--- config.mk ---
export PLATFORM = asap7
export DESIGN_NAME = link_training_ctrl
export DESIGN_NICKNAME = d
export VERILOG_FILES = /design/src/rtl/link_pkg.sv /design/src/rtl/link_timer.sv /design/src/rtl/link_training_ctrl.sv
export SDC_FILE = /design/constraint.sdc
export NUM_CORES = 1
export LEC_CHECK = 0
export ABC_AREA = 1
export BUFFER_PORTS_ARGS = -buffer_cell BUFx2_ASAP7_75t_R
export CAP_MARGIN = 20
export CELL_PAD_IN_SITES_DETAIL_PLACEMENT = 0
export CELL_PAD_IN_SITES_GLOBAL_PLACEMENT = 1
export CORE_AREA = 0.8 0.8 6.3 10.5
export CORNER = TC
export CTS_CLUSTER_SIZE = 10
export DETAILED_ROUTE_END_ITERATION = 8
export DIE_AREA = 0 0 7.1 11.3
export PLACE_DENSITY = 0.76
export SLEW_MARGIN = 5
export SYNTH_ARGS = -nofsm -noshare
export SYNTH_HDL_FRONTEND = slang
export SYNTH_SLANG_ARGS = --single-unit
--- constraint.sdc ---
# times in ps, capacitances in fF
create_clock -name clk_4f -period 269 [get_ports clk_4f]
set_clock_uncertainty 20 [all_clocks]
set_input_delay 40.35 -clock clk_4f [delete_from_list [all_inputs] [get_ports clk_4f]]
set_output_delay 40.35 -clock clk_4f [all_outputs]
set_load 1 [all_outputs]
--- src/rtl/link_pkg.sv ---
// ----------------------------------------------------------------------------
// link_pkg
// Shared definitions for the link-training path: FSM state encodings and the
// line symbols. Used by link_training_ctrl, serial_paralelo and the benches so
// every party agrees on the same codes.
// ----------------------------------------------------------------------------
package link_pkg;

  // FSM state encodings. These are visible on the controller's state port,
  // so the values are fixed.
  typedef enum logic [2:0] {
    ST_IDLE        = 3'd0,
    ST_TRAIN       = 3'd1,
    ST_WAIT_ACTIVE = 3'd2,
    ST_LINKUP      = 3'd3,
    ST_RECOVER     = 3'd4
  } link_state_e;

  // Line symbols.
  localparam logic [7:0] COM       = 8'hBC;  // training / comma symbol
  localparam logic [7:0] IDLE_SYM  = 8'h7C;  // filler while the link is up
  localparam logic [7:0] RESET_SYM = 8'h00;  // driven while not transmitting

  localparam logic [3:0] RETRAIN_MAX = 4'hF;

  // Saturating increment for the retrain counter: it sticks at all-ones.
  function automatic logic [3:0] sat_inc4(input logic [3:0] value);
    return (value == RETRAIN_MAX) ? value : value + 4'd1;
  endfunction

endpackage

--- src/rtl/link_timer.sv ---
// ----------------------------------------------------------------------------
// link_timer
// Loadable up-counter with a terminal-count flag. One instance is shared by
// the TRAIN symbol count and the WAIT_ACTIVE lock timeout; the owner reloads
// it on every state change and selects the terminal value per state.
//
// Ports
//   clk_i       clock, rising edge
//   rst_ni      asynchronous active-low reset
//   load_i      load load_val_i this cycle (takes priority over counting)
//   load_val_i  value loaded when load_i is high
//   en_i        count enable
//   term_i      terminal value; tc_o is high while the count equals it
//   tc_o        terminal-count flag (combinational from the count)
// ----------------------------------------------------------------------------
module link_timer #(
  parameter int WIDTH = 8
) (
  input  logic             clk_i,
  input  logic             rst_ni,
  input  logic             load_i,
  input  logic [WIDTH-1:0] load_val_i,
  input  logic             en_i,
  input  logic [WIDTH-1:0] term_i,
  output logic             tc_o
);

  logic [WIDTH-1:0] count_q;
  logic [WIDTH-1:0] count_d;

  assign tc_o = (count_q == term_i);

  // The counter holds once it reaches the terminal value so a caller that
  // lingers for a cycle never sees it wrap back to zero.
  always_comb begin
    count_d = count_q;
    if (load_i) begin
      count_d = load_val_i;
    end else if (en_i && !tc_o) begin
      count_d = count_q + WIDTH'(1);
    end
  end

  always_ff @(posedge clk_i or negedge rst_ni) begin
    if (!rst_ni) begin
      count_q <= '0;
    end else begin
      count_q <= count_d;
    end
  end

endmodule

--- src/rtl/link_training_ctrl.sv ---
// ----------------------------------------------------------------------------
// link_training_ctrl
// Brings up a serial link: sends a burst of COM symbols, waits for the
// receiver to report lock, then passes payload bytes to the transmitter with
// one cycle of latency. Loss of lock, or a lock timeout, sends the FSM back to
// training and bumps a saturating retrain counter.
//
// tx_data / tx_valid / link_up are registered from the *next* state, so on
// any cycle they line up with the state shown on the state port.
//
// Parameters
//   NUM_TRAIN     COM symbols sent in TRAIN before waiting for lock
//   LOCK_TIMEOUT  cycles allowed in WAIT_ACTIVE before retraining
//
// Ports
//   clk_4f         sole clock, rising edge
//   reset_L        asynchronous active-low reset
//   rx_active      receiver lock indication
//   in_data        payload byte from upstream
//   in_valid       in_data valid
//   in_ready       byte accepted this cycle (high only in LINKUP)
//   tx_data        byte to the parallel-serial transmitter
//   tx_valid       tx_data valid
//   link_up        high while the state is LINKUP
//   state          current FSM state encoding
//   retrain_count  number of retrains, saturating at 15
// ----------------------------------------------------------------------------
module link_training_ctrl
  import link_pkg::*;
#(
  parameter int NUM_TRAIN    = 4,
  parameter int LOCK_TIMEOUT = 64
) (
  input  logic       clk_4f,
  input  logic       reset_L,
  input  logic       rx_active,
  input  logic [7:0] in_data,
  input  logic       in_valid,
  output logic       in_ready,
  output logic [7:0] tx_data,
  output logic       tx_valid,
  output logic       link_up,
  output logic [2:0] state,
  output logic [3:0] retrain_count
);

  // The shared timer is sized for the larger of the two counts.
  localparam int TMR_MAX = (NUM_TRAIN > LOCK_TIMEOUT) ? NUM_TRAIN : LOCK_TIMEOUT;
  localparam int TMR_W   = $clog2(TMR_MAX + 1);

  localparam logic [TMR_W-1:0] TRAIN_TERM = TMR_W'(NUM_TRAIN - 1);
  localparam logic [TMR_W-1:0] WAIT_TERM  = TMR_W'(LOCK_TIMEOUT - 1);

  link_state_e state_q, state_d;
  logic [7:0]  tx_data_q, tx_data_d;
  logic        tx_valid_q, tx_valid_d;
  logic        link_up_q, link_up_d;
  logic [3:0]  retrain_q, retrain_d;

  logic             timer_load;
  logic             timer_en;
  logic             timer_tc;
  logic [TMR_W-1:0] timer_term;
  logic             xfer;

  // --------------------------------------------------------------------------
  // Handshake: ready is a pure decode of the registered state.
  // --------------------------------------------------------------------------
  assign in_ready = (state_q == ST_LINKUP);
  assign xfer     = in_ready && in_valid;

  // --------------------------------------------------------------------------
  // Shared timer. Reloading on every state change means each TRAIN or
  // WAIT_ACTIVE visit starts counting from zero on its first cycle, so TRAIN
  // lasts NUM_TRAIN cycles and WAIT_ACTIVE at most LOCK_TIMEOUT cycles.
  // --------------------------------------------------------------------------
  assign timer_load = (state_d != state_q);
  assign timer_en   = (state_q == ST_TRAIN) || (state_q == ST_WAIT_ACTIVE);
  assign timer_term = (state_q == ST_TRAIN) ? TRAIN_TERM : WAIT_TERM;

  link_timer #(
    .WIDTH (TMR_W)
  ) u_timer (
    .clk_i      (clk_4f),
    .rst_ni     (reset_L),
    .load_i     (timer_load),
    .load_val_i ('0),
    .en_i       (timer_en),
    .term_i     (timer_term),
    .tc_o       (timer_tc)
  );

  // --------------------------------------------------------------------------
  // Next-state logic and retrain accounting.
  // --------------------------------------------------------------------------
  always_comb begin
    // NOTE: every variable gets a default before the case so all paths assign
    // it; a missed branch would otherwise infer a latch.
    state_d   = state_q;
    retrain_d = retrain_q;

    case (state_q)
      ST_IDLE: begin
        state_d = ST_TRAIN;
      end

      ST_TRAIN: begin
        if (timer_tc) begin
          state_d = ST_WAIT_ACTIVE;
        end
      end

      ST_WAIT_ACTIVE: begin
        // Lock is tested first: a lock arriving on the timeout cycle wins
        // and is not counted as a retrain.
        if (rx_active) begin
          state_d = ST_LINKUP;
        end else if (timer_tc) begin
          state_d   = ST_TRAIN;
          retrain_d = sat_inc4(retrain_q);
        end
      end

      ST_LINKUP: begin
        if (!rx_active) begin
          state_d = ST_RECOVER;
        end
      end

      ST_RECOVER: begin
        state_d   = ST_TRAIN;
        retrain_d = sat_inc4(retrain_q);
      end

      default: begin
        state_d = ST_IDLE;
      end
    endcase
  end

  // --------------------------------------------------------------------------
  // Registered outputs, decoded from the next state. A byte accepted on the
  // last LINKUP cycle is still sent even when the FSM is leaving for RECOVER.
  // --------------------------------------------------------------------------
  always_comb begin
    tx_valid_d = 1'b1;
    tx_data_d  = COM;
    link_up_d  = (state_d == ST_LINKUP);

    if (state_d == ST_IDLE) begin
      tx_valid_d = 1'b0;
      tx_data_d  = RESET_SYM;
    end else if (xfer) begin
      tx_data_d = in_data;  // payload passes untouched, COM/IDLE_SYM included
    end else if (state_d == ST_LINKUP) begin
      tx_data_d = IDLE_SYM;
    end
  end

  // --------------------------------------------------------------------------
  // State and output registers.
  // --------------------------------------------------------------------------
  always_ff @(posedge clk_4f or negedge reset_L) begin
    if (!reset_L) begin
      state_q    <= ST_IDLE;
      tx_data_q  <= RESET_SYM;
      tx_valid_q <= 1'b0;
      link_up_q  <= 1'b0;
      retrain_q  <= 4'd0;
    end else begin
      // NOTE: non-blocking assignments so every register samples the values
      // from before the edge, independent of statement order.
      state_q    <= state_d;
      tx_data_q  <= tx_data_d;
      tx_valid_q <= tx_valid_d;
      link_up_q  <= link_up_d;
      retrain_q  <= retrain_d;
    end
  end

  assign state         = state_q;
  assign tx_data       = tx_data_q;
  assign tx_valid      = tx_valid_q;
  assign link_up       = link_up_q;
  assign retrain_count = retrain_q;

endmodule

* After elaboration in Yosys (flattened, before gate mapping)
Cells that the tools add are included.
Word-level totals: bits in registers 24, input bits 12, output and inout bits 18, logic and storage cells 44
Cells by class: reductions and logical operators 10, equal/unequal tests 10, muxes and demuxes 16, $add $sub $neg 2
Operator list (number):
- 8-bit 2-to-1 mux | 3
- 7-bit 2-to-1 mux | 2
- 3-bit 2-to-1 mux | 4
- 4-bit 2-to-1 mux | 3
- 3-bit one-hot mux with 4 select lines | 1
- 3-bit by 2-bit equality test with 1-bit output, second input constant | 3
- 4-bit one-hot mux with 2 select lines | 1
- 7-bit by 1-bit adder with 7-bit output, second input constant | 1
- 7-bit by 6-bit equality test with 1-bit output | 1
- 3-bit logical NOT | 2
- 6-bit 2-to-1 mux | 1
- 4-bit by 1-bit adder with 4-bit output, second input constant | 1
- 4-bit equality test, second input constant | 1
- 2-bit nonzero test | 2
- 3-bit by 1-bit equality test with 1-bit output, second input constant | 1
- 3-bit equality test, second input constant | 1
- 3-bit != test | 1
- 3-bit AND reduction | 1
- 1-bit logical AND | 2
- 2-bit by 1-bit != test with 1-bit output, second input constant | 1
- 2-bit != test, second input constant | 1
- 2-bit OR reduction | 1
- 1-bit logical NOT | 1
- 1-bit logical OR | 1
- 1-bit 2-to-1 mux | 1

* Longest topological paths before layout
Gate-level depths: netlist of run 1.
depth in word-level cells 10, mapped depth 10, depth with buffers taken out 9

* Cells and area by module
From an unflattened synthesis of run 1, not the netlist that was laid out.
Unflattened totals: cells, all modules 176, area total of the unflattened synthesis 24.771 µm²
Modules (own cells, without submodules):
- link_training_ctrl | area each 14.259 µm², cells each 101, instances 1
- link_timer | area each 10.512 µm², cells each 75, instances 1

* Worst setup path before layout of run 1
Ideal clock, no wire load.
path type reg-to-reg, from reg state_q[1] (netlist: state[1]), to reg u_timer.count_q[0], data required time 221.3 ps, library setup time 27.7 ps, arrival 251.7 ps, path slack -30.4 ps, stages on the path, launching flop included 8, cell sequence DFFASRHQNx1 -> NAND3x1 -> INVx2 -> NOR2x1 -> NOR2x1 -> AOI21x1 -> OAI21x1 -> NOR2x1
On the way: cells in the longest elaborated chain, start to end 8, elaborated cells between the ends (all ways) 19, those cells by class 6 x eq/ne; 7 x mux; 6 x reduce/logical
Ends and longest elaborated chain:
- from (decl) | line link_training_ctrl.sv:54 | link_state_e state_q, state_d;
- from (signal assigned) | line link_training_ctrl.sv:173 | state_q <= state_d;
- 3-bit by 1-bit equality test with 1-bit output | line link_training_ctrl.sv:78, link_training_ctrl.sv:79, link_training_ctrl.sv:102
- 6-bit 2-to-1 mux | line link_training_ctrl.sv:79 | assign timer_term = (state_q == ST_TRAIN) ? TRAIN_TERM : WAIT_TERM;
- 7-bit by 6-bit equality test with 1-bit output | line link_timer.sv:31 | assign tc_o = (count_q == term_i);
- 3-bit 2-to-1 mux | line link_training_ctrl.sv:118 | end else if (timer_tc) begin
- 3-bit 2-to-1 mux | line link_training_ctrl.sv:116 | if (rx_active) begin
- 3-bit one-hot mux with 4 select lines | line link_training_ctrl.sv:102 | case (state_q)
- 3-bit != test | line link_training_ctrl.sv:77 | assign timer_load = (state_d != state_q);
- 7-bit 2-to-1 mux / 2-bit nonzero test (equally long branches)
- to (signal assigned) | line link_timer.sv:48 | count_q <= count_d;
- to (decl) | line link_timer.sv:28 | logic [WIDTH-1:0] count_q;
Parallel ways exist; a longest one is shown, timed or not. A chain may end at the register's enable or synchronous reset.

* Final worst setup path of run 1
from reg state_q[0] (netlist: state[0]), to reg u_timer.count_q[3]
The elaborated chain is that of the path after synthesis.

==> results of run 1 <==
cell usage in the layout (no fill, tap or decap), types with 5 or more instances in the layout:
cell type and count:
INVx1 21, OAI21x1 8, NOR2x1 15, BUFx2 47, TIEHIx1 24, OA21x2 5
BUFx3 20, BUFx6f 5, AND3x1 5, DFFASRHQNx1 24, AOI21x1 5, NAND2x1 12
AO21x1 6, AND2x2 8, INVx2 5
per-stage QoR:
stage          utilization, %  cell area (sq um)
2_1_floorplan               -               21.1
3_3_place_gp             51.7               26.7
3_5_place_dp             51.7               26.7
4_1_cts                  56.1               28.9
5_1_grt                  56.5               29.1
6_report                 56.5               29.1
what timing repair did:
action,in CTS,in global routing
resized for setup,7,4
setup buffers,5,1
pin swaps,9,14
cloned,0,0
hold buffers,16,0
hold endpoints to repair,32,0
setup endpoints to repair,9,12
logic make-up (layout without fill, tap and decap cells):
family	count (synthesis)	count (layout)	synth area share [%]
flip-flops	24	24	45.4
AO/OA/AOI/OAI	24	24	12.7
AND/OR/NAND/NOR	54	54	26.5
XOR/XNOR	8	8	6.48
buffers and inverters	31	101	8.66
other	1	24	0.218
sequential cells by signal, summed over array words and instances (netlist names):
signal,count
link_up,1
tx_data,8
retrain_count,4
u_timer.count_q,7
tx_valid,1
state,3
path summary, 6_finish.rpt:
path                            slack [ps]                             end  cells after the start
worst max-delay path                    -8  u_timer.count_q[3]$_DFFE_PN0P_                      8
worst min-delay path                     3            tx_data[4]$_DFF_PN0_                      3
worst max register to register          -8  u_timer.count_q[3]$_DFFE_PN0P_                      8
worst min register to register          50    retrain_count[3]$_DFFE_PN0P_                      2
max in group asynchronous              192    retrain_count[1]$_DFFE_PN0P_                      3
min in group asynchronous                9              state[2]$_DFF_PN0_                      3
critical path: stages, from the launching register on:
cell and delay (ps):
DFFASRHQNx1 81, INVx4 20, NAND3x2 14, BUFx6f 20
OAI21x1 16, NOR2x1 17, AOI21x1 17, OAI21x1 32
NOR2x1 19
routing by layer:
metal | share of wire (%) | GRT usage [%]
M2 | 28 | 9.66
M6 | 0 | 0
M4 | 5.3 | 1.43
M3 | 61 | 16.3
M7 | 0 | 0
M5 | 5.0 | 2.64
final cells by class:
type                       instances  area, sq um
tap                               70         2.04
sequential                        24         9.10
inverter                          29         1.47
clock buffer                       3        0.219
timing repair buffer              69         5.69
fill                             303         22.4
tie                               24         1.05
multi-input combinational         86         9.58
power breakdown:
group          leakage, nW  switching (W)  internal (W)
combinational         19.0       0.000178      0.000170
clock                0.205      0.0000307     0.0000117
sequential            3.99      0.0000171      0.000124
==> flow_summary_export.csv, run 1 <==
group,metric,value,unit
synth,synth_area,20.0,sq um
cts,cts.clk_slew.worst_paths,39,ps
detailed_routing,drc,0,
synth,synth.largest_area_cell,"DFFASRHQNx1",
synth,async_reset_ff_share,100,%
global_routing,track_usage,6.32,%
timing,setup-tns-final,-65.8,ps
synth,synth_top_area_share,45.4,%
final_layout,syn_to_final_growth,45.5,%
timing,finalSetupViolCount,10,
hold_path,hp-start,"in_data[4]",
timing,relSlewSlack,68.0,%
placed_design,hpwlAfterDp,296,um
cts,cts-root-buf,"BUFx2",
worst_setup_path,worstSetupPathType,"reg2reg",
detailed_routing,m3_length,232,um
cts,cts_inserted_buffers,3,
power_and_ir_drop,leakage,23.2,nW
floorplanning,row_count,35,
power_and_ir_drop,power,0.000532,W
detailed_routing,drt_first_pass_iters,2,
detailed_routing,num_vias,1429,
worst_setup_path,startpoint_type,"flop",
detailed_routing,viasPerCell,4.69,
synth,synth_cells,142,
floorplanning,die-area,80.2,sq um
cts,clockBufferDepth,2,
placed_design,port_buffers,29,
detailed_routing,wire_per_inst,1.24,um
timing,grt_setup_unrepaired,"yes",
placed_design,dp.cells,280,
floorplanning,die_w,7.10,um
detailed_routing,drt_iter0_drc,28,
final_layout,diodes,0,
synth,ys_ff_latch,24,
synth,synthTopCellsByArea,"DFFASRHQNx1 (45%), NOR2x1 (7.0%), NAND2x1 (6.1%), INVx1 (5.0%), OAI21x1 (4.7%)",
synth,synth_ff_type,"DFFASRHQNx1",
floorplanning,core,51.5,sq um
job,drv_cap,0,
detailed_routing,wl,379,um
final_layout,final_cells,305,
power_and_ir_drop,powerDensity,18200,nW/um^2
global_routing,grt_overflow_total,0,
synth,synth_warnings,1,
timing,finalHoldViolations,0,
synth,synth_cell_types,21,
timing,layout_setup_ws,-7.97,ps
placed_design,dp_slack,-10.7,ps
worst_setup_path,startpoint,"state[0]$_DFF_PN0_",
timing,fmax,3610,MHz
outcome,violations,"negative setup slack",
worst_setup_path,crit_fanout,7,
global_routing,grt_max_degree,25,
worst_setup_path,crit_path_end_kind,"flop",
global_routing,grt_pass1_wl,654,um
floorplanning,start_util,38.9,%
timing,hold_slack,2.84,ps
worst_setup_path,worstPathRequired,280,ps
worst_setup_path,crit_arrival,288,ps
timing,period_needed,277,ps
worst_setup_path,r2r_start,"state[0]$_DFF_PN0_",
cts,htreeDepth,1,
detailed_routing,wl_m2,107,um
cts,cts_tree,"done",
detailed_routing,m4_length,20,um
global_routing,grt_pass1_vias,1563,
synth,synth-seq-area-share,45.4,%
timing,final-max-slew-violation-count,0,
cts,cts_sinks,24,
final_layout,drive_gt1_share,46.8,%
timing,period_share,103,%
placed_design,globalplace.congestion,0.496,
synth,avgSynthCellArea,0.141,sq um
synth,synth.most_common_cell,"DFFASRHQNx1",
outcome,status,"finished, violations left",
timing,tightest_slew,102,ps
final_layout,layout.nets,249,
floorplanning,die_height,11.3,um
floorplanning,io_pins,30,
detailed_routing,detail-route-antenna-nets,0,
synth,synth_common_cells,"DFFASRHQNx1 (24), INVx1 (23), NOR2x1 (16), NAND2x1 (14)",
cts,clk_latency,49,ps
power_and_ir_drop,ir_drop,6.02,mV
hold_path,hold_path.class,"in2reg",
No activity file was read; power rests on OpenSTA's default activity.
==> run 2, diff against run 1 <==
Settings changed: SKIP_CTS_REPAIR_TIMING set to 1.
==> run 2 against run 1 <==
Against the previous run: the flow still finishes with violations (negative setup slack); worst hold slack is essentially flat; largest cell class unchanged; global-route usage shrank 0.51 points; register-to-register slack lost 5 ps.
==> flow_summary_export.csv, run 2 (synthesis results as in run 1) <==
group,metric,value,unit
power_and_ir_drop,leakage,23.1,nW
floorplanning,die_height,11.3,um
cts,clockBufferDepth,2,
final_layout,layout.nets,249,
timing,period_share,105,%
global_routing,track_usage,5.81,%
detailed_routing,drt_iter0_drc,28,
timing,period_needed,282,ps
cts,cts_inserted_buffers,3,
placed_design,postPlaceCellArea,26.7,sq um
detailed_routing,wire_per_inst,1.23,um
cts,cts_tree,"done",
global_routing,grt_overflow_total,0,
power_and_ir_drop,seqPwrFrac,26.8,%
power_and_ir_drop,p_switching,0.000223,W
detailed_routing,drc,0,
final_layout,final_cell_mix,"BUFx2 (49), DFFASRHQNx1 (24), TIEHIx1 (24)",
final_layout,fillCellCount,306,
worst_setup_path,worstSetupPathType,"reg2reg",
final_layout,largest_register_ffs,8,
detailed_routing,num_vias,1414,
floorplanning,start_util,38.9,%
power_and_ir_drop,clockPowerShare,8.1,%
timing,relSlewSlack,71.9,%
worst_setup_path,startpoint_type,"flop",
worst_setup_path,crit_fanout,5,
timing,finalHoldViolations,0,
timing,fmax,3550,MHz
floorplanning,core,51.5,sq um
power_and_ir_drop,power.share.switching,42.5,%
timing,tightest_slew,89.9,ps
final_layout,postLayoutCellArea,29.1,sq um
timing,finalSetupViolCount,9,
worst_setup_path,worstPathRequired,279,ps
power_and_ir_drop,powerDensity,18100,nW/um^2
placed_design,hpwlAfterDp,296,um
hold_path,hold_path.class,"in2reg",
outcome,violations,"negative setup slack",
floorplanning,row_count,35,
global_routing,grt_pass1_vias,1449,
detailed_routing,detail-route-antenna-nets,0,
floorplanning,die-area,80.2,sq um
timing,hold_slack,2.84,ps
placed_design,port_buffers,29,
job,drv_cap,0,
timing,layout_setup_ws,-12.6,ps
cts,htreeDepth,1,
final_layout,diodes,0,
worst_setup_path,crit_path_end_kind,"flop",
outcome,status,"finished, violations left",
final_layout,mostFrequentLayoutCell,"BUFx2",
cts,clk_latency,49,ps
detailed_routing,wl,376,um
power_and_ir_drop,ir_drop,5.75,mV
worst_setup_path,crit_arrival,292,ps
global_routing,grt_max_degree,25,
timing,final-max-slew-violation-count,0,
floorplanning,die_w,7.10,um
detailed_routing,viasPerCell,4.64,
power_and_ir_drop,combPwrFrac,65.1,%
cts,cts-root-buf,"BUFx2",
final_layout,drive_gt1_share,45.5,%
detailed_routing,drt_first_pass_iters,2,
final_layout,syn_to_final_growth,45.3,%
placed_design,globalplace.congestion,0.496,
power_and_ir_drop,p_int,0.000302,W
floorplanning,io_pins,30,
cts,cts.clk_slew.worst_paths,39,ps
timing,grt_setup_unrepaired,"yes",
global_routing,grt_pass1_wl,605,um
cts,cts_sinks,24,
==> run 2: final cells by class <==
cell class | instances | area (sq um) | area share, %
multi-input combinational | 86 | 9.52 | 32.7
sequential | 24 | 9.10 | 31.3
timing repair buffer | 69 | 5.72 | 19.6
tap | 70 | 2.04 | 7.01
inverter | 29 | 1.46 | 5.01
tie | 24 | 1.05 | 3.61
clock buffer | 3 | 0.219 | 0.752
==> run 2: power by group through the flow <==
| stage | clock (W) | combinational, W | sequential [W] |
|---|---|---|---|
| finish | 0.0000424 | 0.000342 | 0.000141 |
| global route | 0.0000453 | 0.000361 | 0.000143 |
| CTS | 0.0000427 | 0.000310 | 0.000141 |
| detailed placement | 0 | 0.000308 | 0.000144 |
| global placement | 0 | 0.000306 | 0.000143 |
| floorplan | 0 | 0.000210 | 0.000152 |
==> run 2: final timing paths <==
path / cells after the start / startpoint / slack, ps / to
max: 7 / state[0]$_DFF_PN0_ / -13 / u_timer.count_q[5]$_DFFE_PN0P_
min: 3 / in_data[4] / 3 / tx_data[4]$_DFF_PN0_
max reg2reg: 7 / state[0]$_DFF_PN0_ / -13 / u_timer.count_q[5]$_DFFE_PN0P_
min reg2reg: 2 / retrain_count[3]$_DFFE_PN0P_ / 50 / retrain_count[3]$_DFFE_PN0P_
max in group asynchronous: 5 / reset_L / 151 / tx_data[0]$_DFF_PN0_
min in group asynchronous: 4 / reset_L / 4 / tx_data[2]$_DFF_PN0_
==> run 2: critical path, stage by stage (launching register included) <==
cell	delay, ps
DFFASRHQNx1	81
INVx4	21
NAND2x2	13
NOR2x2	18
AOI21x1	27
NAND3x1	29
XNOR2x2	40
NOR2x1	12
==> run 2: metrics by stage <==
stage	power, W	setup WS, ps	cells	setup TNS (ps)	util [%]
2_1_floorplan	0.000362	-25.9	165	-220	-
3_3_place_gp	0.000449	-6.43	280	-44.0	51.7
3_5_place_dp	0.000453	-10.7	280	-64.7	51.7
4_1_cts	0.000493	-15.9	283	-126	52.1
5_1_grt	0.000549	-21.7	305	-172	56.5
6_report	0.000525	-12.6	305	-69.8	56.5
==> run 2: routing by layer <==
metal	share of wire (%)	track usage [%]	wire length (um)	up-vias
M5	4.3	2.48	16	0
M6	0	0	0	0
M4	5.1	1.32	19	20
M2	29	9.75	110	761
M3	61	14.2	230	45
M7	0	0	0	-
M1	-	-	-	588
==> run 3, diff against run 2 <==
==> constraint.sdc (replaced) <==
# times in ps, capacitances in fF
create_clock -name clk_4f -period 269 [get_ports clk_4f]
set_clock_uncertainty 20 [all_clocks]
set_input_delay 67.25 -clock clk_4f [delete_from_list [all_inputs] [get_ports clk_4f]]
set_output_delay 67.25 -clock clk_4f [all_outputs]
set_load 1 [all_outputs]
==> run 3 against run 2 <==
Against the previous run: the run still ends with negative setup slack unresolved; power up 0.42%; design area down 2.2%; global-route usage unchanged; largest cell class unchanged; largest power group unchanged.
==> flow_summary_export.csv, run 3 (synthesis results as in run 1) <==
group,metric,value,unit
timing,layout_setup_ws,-26.1,ps
placed_design,postPlaceCellArea,26.7,sq um
job,drv_cap,0,
worst_setup_path,path_delay_family,"flip-flops",
final_layout,diodes,0,
power_and_ir_drop,powerDensity,18500,nW/um^2
detailed_routing,wire_per_inst,1.23,um
final_layout,final_cells,294,
global_routing,grt_overflow_total,0,
global_routing,grt_pass1_vias,1449,
cts,cts_sinks,24,
detailed_routing,drt_first_pass_iters,2,
cts,cts.clk_slew.worst_paths,39,ps
worst_setup_path,slowest_stage,"DFFASRHQNx1",
cts,cts-root-buf,"BUFx2",
outcome,violations,"negative setup slack",
placed_design,hpwlAfterDp,296,um
final_layout,largest_register_ffs,8,
global_routing,use_m3,14.2,%
power_and_ir_drop,combPwrFrac,65.5,%
timing,period_share,110,%
global_routing,top_usage_layer,"M3",
final_layout,mostFrequentLayoutCell,"BUFx2",
power_and_ir_drop,p_switching,0.000224,W
worst_setup_path,crit_arrival,208,ps
worst_setup_path,crit_path_end_kind,"output pin",
floorplanning,io_pins,30,
floorplanning,core,51.5,sq um
global_routing,grt_pass1_wl,605,um
detailed_routing,viasPerCell,4.69,
global_routing,use_m2,9.75,%
power_and_ir_drop,clockPowerShare,8.0,%
timing,fmax,3390,MHz
worst_setup_path,worstSetupPathType,"reg2out",
timing,grt_setup_unrepaired,"yes",
cts,htreeDepth,1,
hold_path,hold_path.class,"in2async",
placed_design,dp.cells,280,
power_and_ir_drop,ir_drop,6.04,mV
timing,period_needed,295,ps
global_routing,grt_max_degree,25,
final_layout,syn_to_final_growth,42.1,%
timing,finalSetupViolCount,14,
timing,setup-tns-final,-176,ps
placed_design,dp_slack,-10.7,ps
detailed_routing,num_vias,1379,
floorplanning,row_count,35,
final_layout,layout.nets,238,
floorplanning,die_w,7.10,um
timing,finalHoldViolations,0,
outcome,status,"finished, violations left",
timing,final-max-slew-violation-count,0,
detailed_routing,detail-route-antenna-nets,0,
final_layout,multi_input_area,9.56,sq um
worst_setup_path,crit_fanout,4,
worst_setup_path,r2r_start,"state[0]$_DFF_PN0_",
placed_design,port_buffers,29,
timing,relSlewSlack,67.8,%
cts,cts_tree,"done",
power_and_ir_drop,p_int,0.000304,W
power_and_ir_drop,power,0.000528,W
final_layout,fillCellCount,294,
floorplanning,die_height,11.3,um
power_and_ir_drop,power.share.switching,42.4,%
detailed_routing,wl,361,um
cts,clk_latency,49,ps
detailed_routing,drc,0,
worst_setup_path,startpoint_type,"flop",
final_layout,postLayoutCellArea,28.5,sq um
floorplanning,start_util,38.9,%
cts,cts_inserted_buffers,3,
worst_setup_path,path_buf_inv,3,
final_layout,drive_gt1_share,44.2,%
cts,clockBufferDepth,2,
power_and_ir_drop,leakage,23.1,nW
worst_setup_path,crit_chain,"INVx4 > NAND2x2 > NOR2x2 > BUFx6f > BUFx6f",
floorplanning,die-area,80.2,sq um
power_and_ir_drop,seqPwrFrac,26.5,%
timing,tightest_slew,103,ps
final_layout,seqCellArea,9.10,sq um
global_routing,use_m4,1.32,%
detailed_routing,drt_iter0_drc,37,
worst_setup_path,worstPathRequired,182,ps
final_layout,final_cell_mix,"BUFx2 (30), BUFx3 (25), DFFASRHQNx1 (24), TIEHIx1 (24), INVx1 (22)",
worst_setup_path,path_common_cell,"BUFx6f",
global_routing,track_usage,5.81,%
worst_setup_path,startpoint,"state[0]$_DFF_PN0_",
worst_setup_path,cpPeakStageDelay,78,ps
placed_design,globalplace.congestion,0.496,
-- run 3: cell types whose count changed in the layout (fill, tap and decap cells not counted), sizes merged --
cell	delta
BUF	-11
-- run 3: area by class of cell --
| class | count | share of cell area [%] |
|---|---|---|
| Clock buffer | 3 | 0.768 |
| Inverter | 29 | 5.23 |
| Multi-Input combinational cell | 86 | 33.6 |
| Sequential cell | 24 | 32.0 |
| Tap cell | 70 | 7.17 |
| Tie cell | 24 | 3.69 |
| Timing Repair Buffer | 58 | 17.6 |
-- run 3: power by group through the flow --
stage	clock network, W	registers [W]	logic (W)
2_1_floorplan	0	0.000152	0.000210
3_3_place_gp	0	0.000143	0.000306
3_5_place_dp	0	0.000144	0.000308
4_1_cts	0.0000427	0.000141	0.000310
5_1_grt	0.0000453	0.000142	0.000365
6_report	0.0000422	0.000140	0.000345
-- run 3: metal layers --
metal	routed length [um]	up-vias
M4	16	20
M3	213	43
M7	0	-
M2	113	749
M5	18	0
M1	-	567
M6	0	0
-- run 3: stage by stage --
step | hold slack, ps | utilization [%]
final | 5.99 | 55.2
after global routing | 2.78 | 55.2
after CTS | 5.11 | 52.1
after detailed placement | 52.8 | 51.7
after global placement | 52.0 | 51.7
after floorplan | 26.1 | -
-- run 3: worst reg2reg max path: stages, from the launching register on --
cell and delay [ps]:
DFFASRHQNx1 78, INVx4 16, NAND2x2 18, NOR2x2 13, BUFx3 23, AOI21x1 32
BUFx3 30, AO21x1 20, NAND2x1 11, NOR2x1 11
-- run 3: path summary, 6_finish.rpt --
| path | endpoint | slack [ps] | cells past startpoint |
|---|---|---|---|
| max in group asynchronous | retrain_count[1]$_DFFE_PN0P_ | 196 | 1 |
| min in group clk_4f | tx_data[0]$_DFF_PN0_ | 6 | 2 |
| worst min-delay path | state[1]$_DFF_PN0_ | 6 | 1 |
| worst max register to register | u_timer.count_q[4]$_DFFE_PN0P_ | -20 | 9 |
| worst max-delay path | in_ready | -26 | 5 |
| worst min register to register | retrain_count[3]$_DFFE_PN0P_ | 50 | 2 |
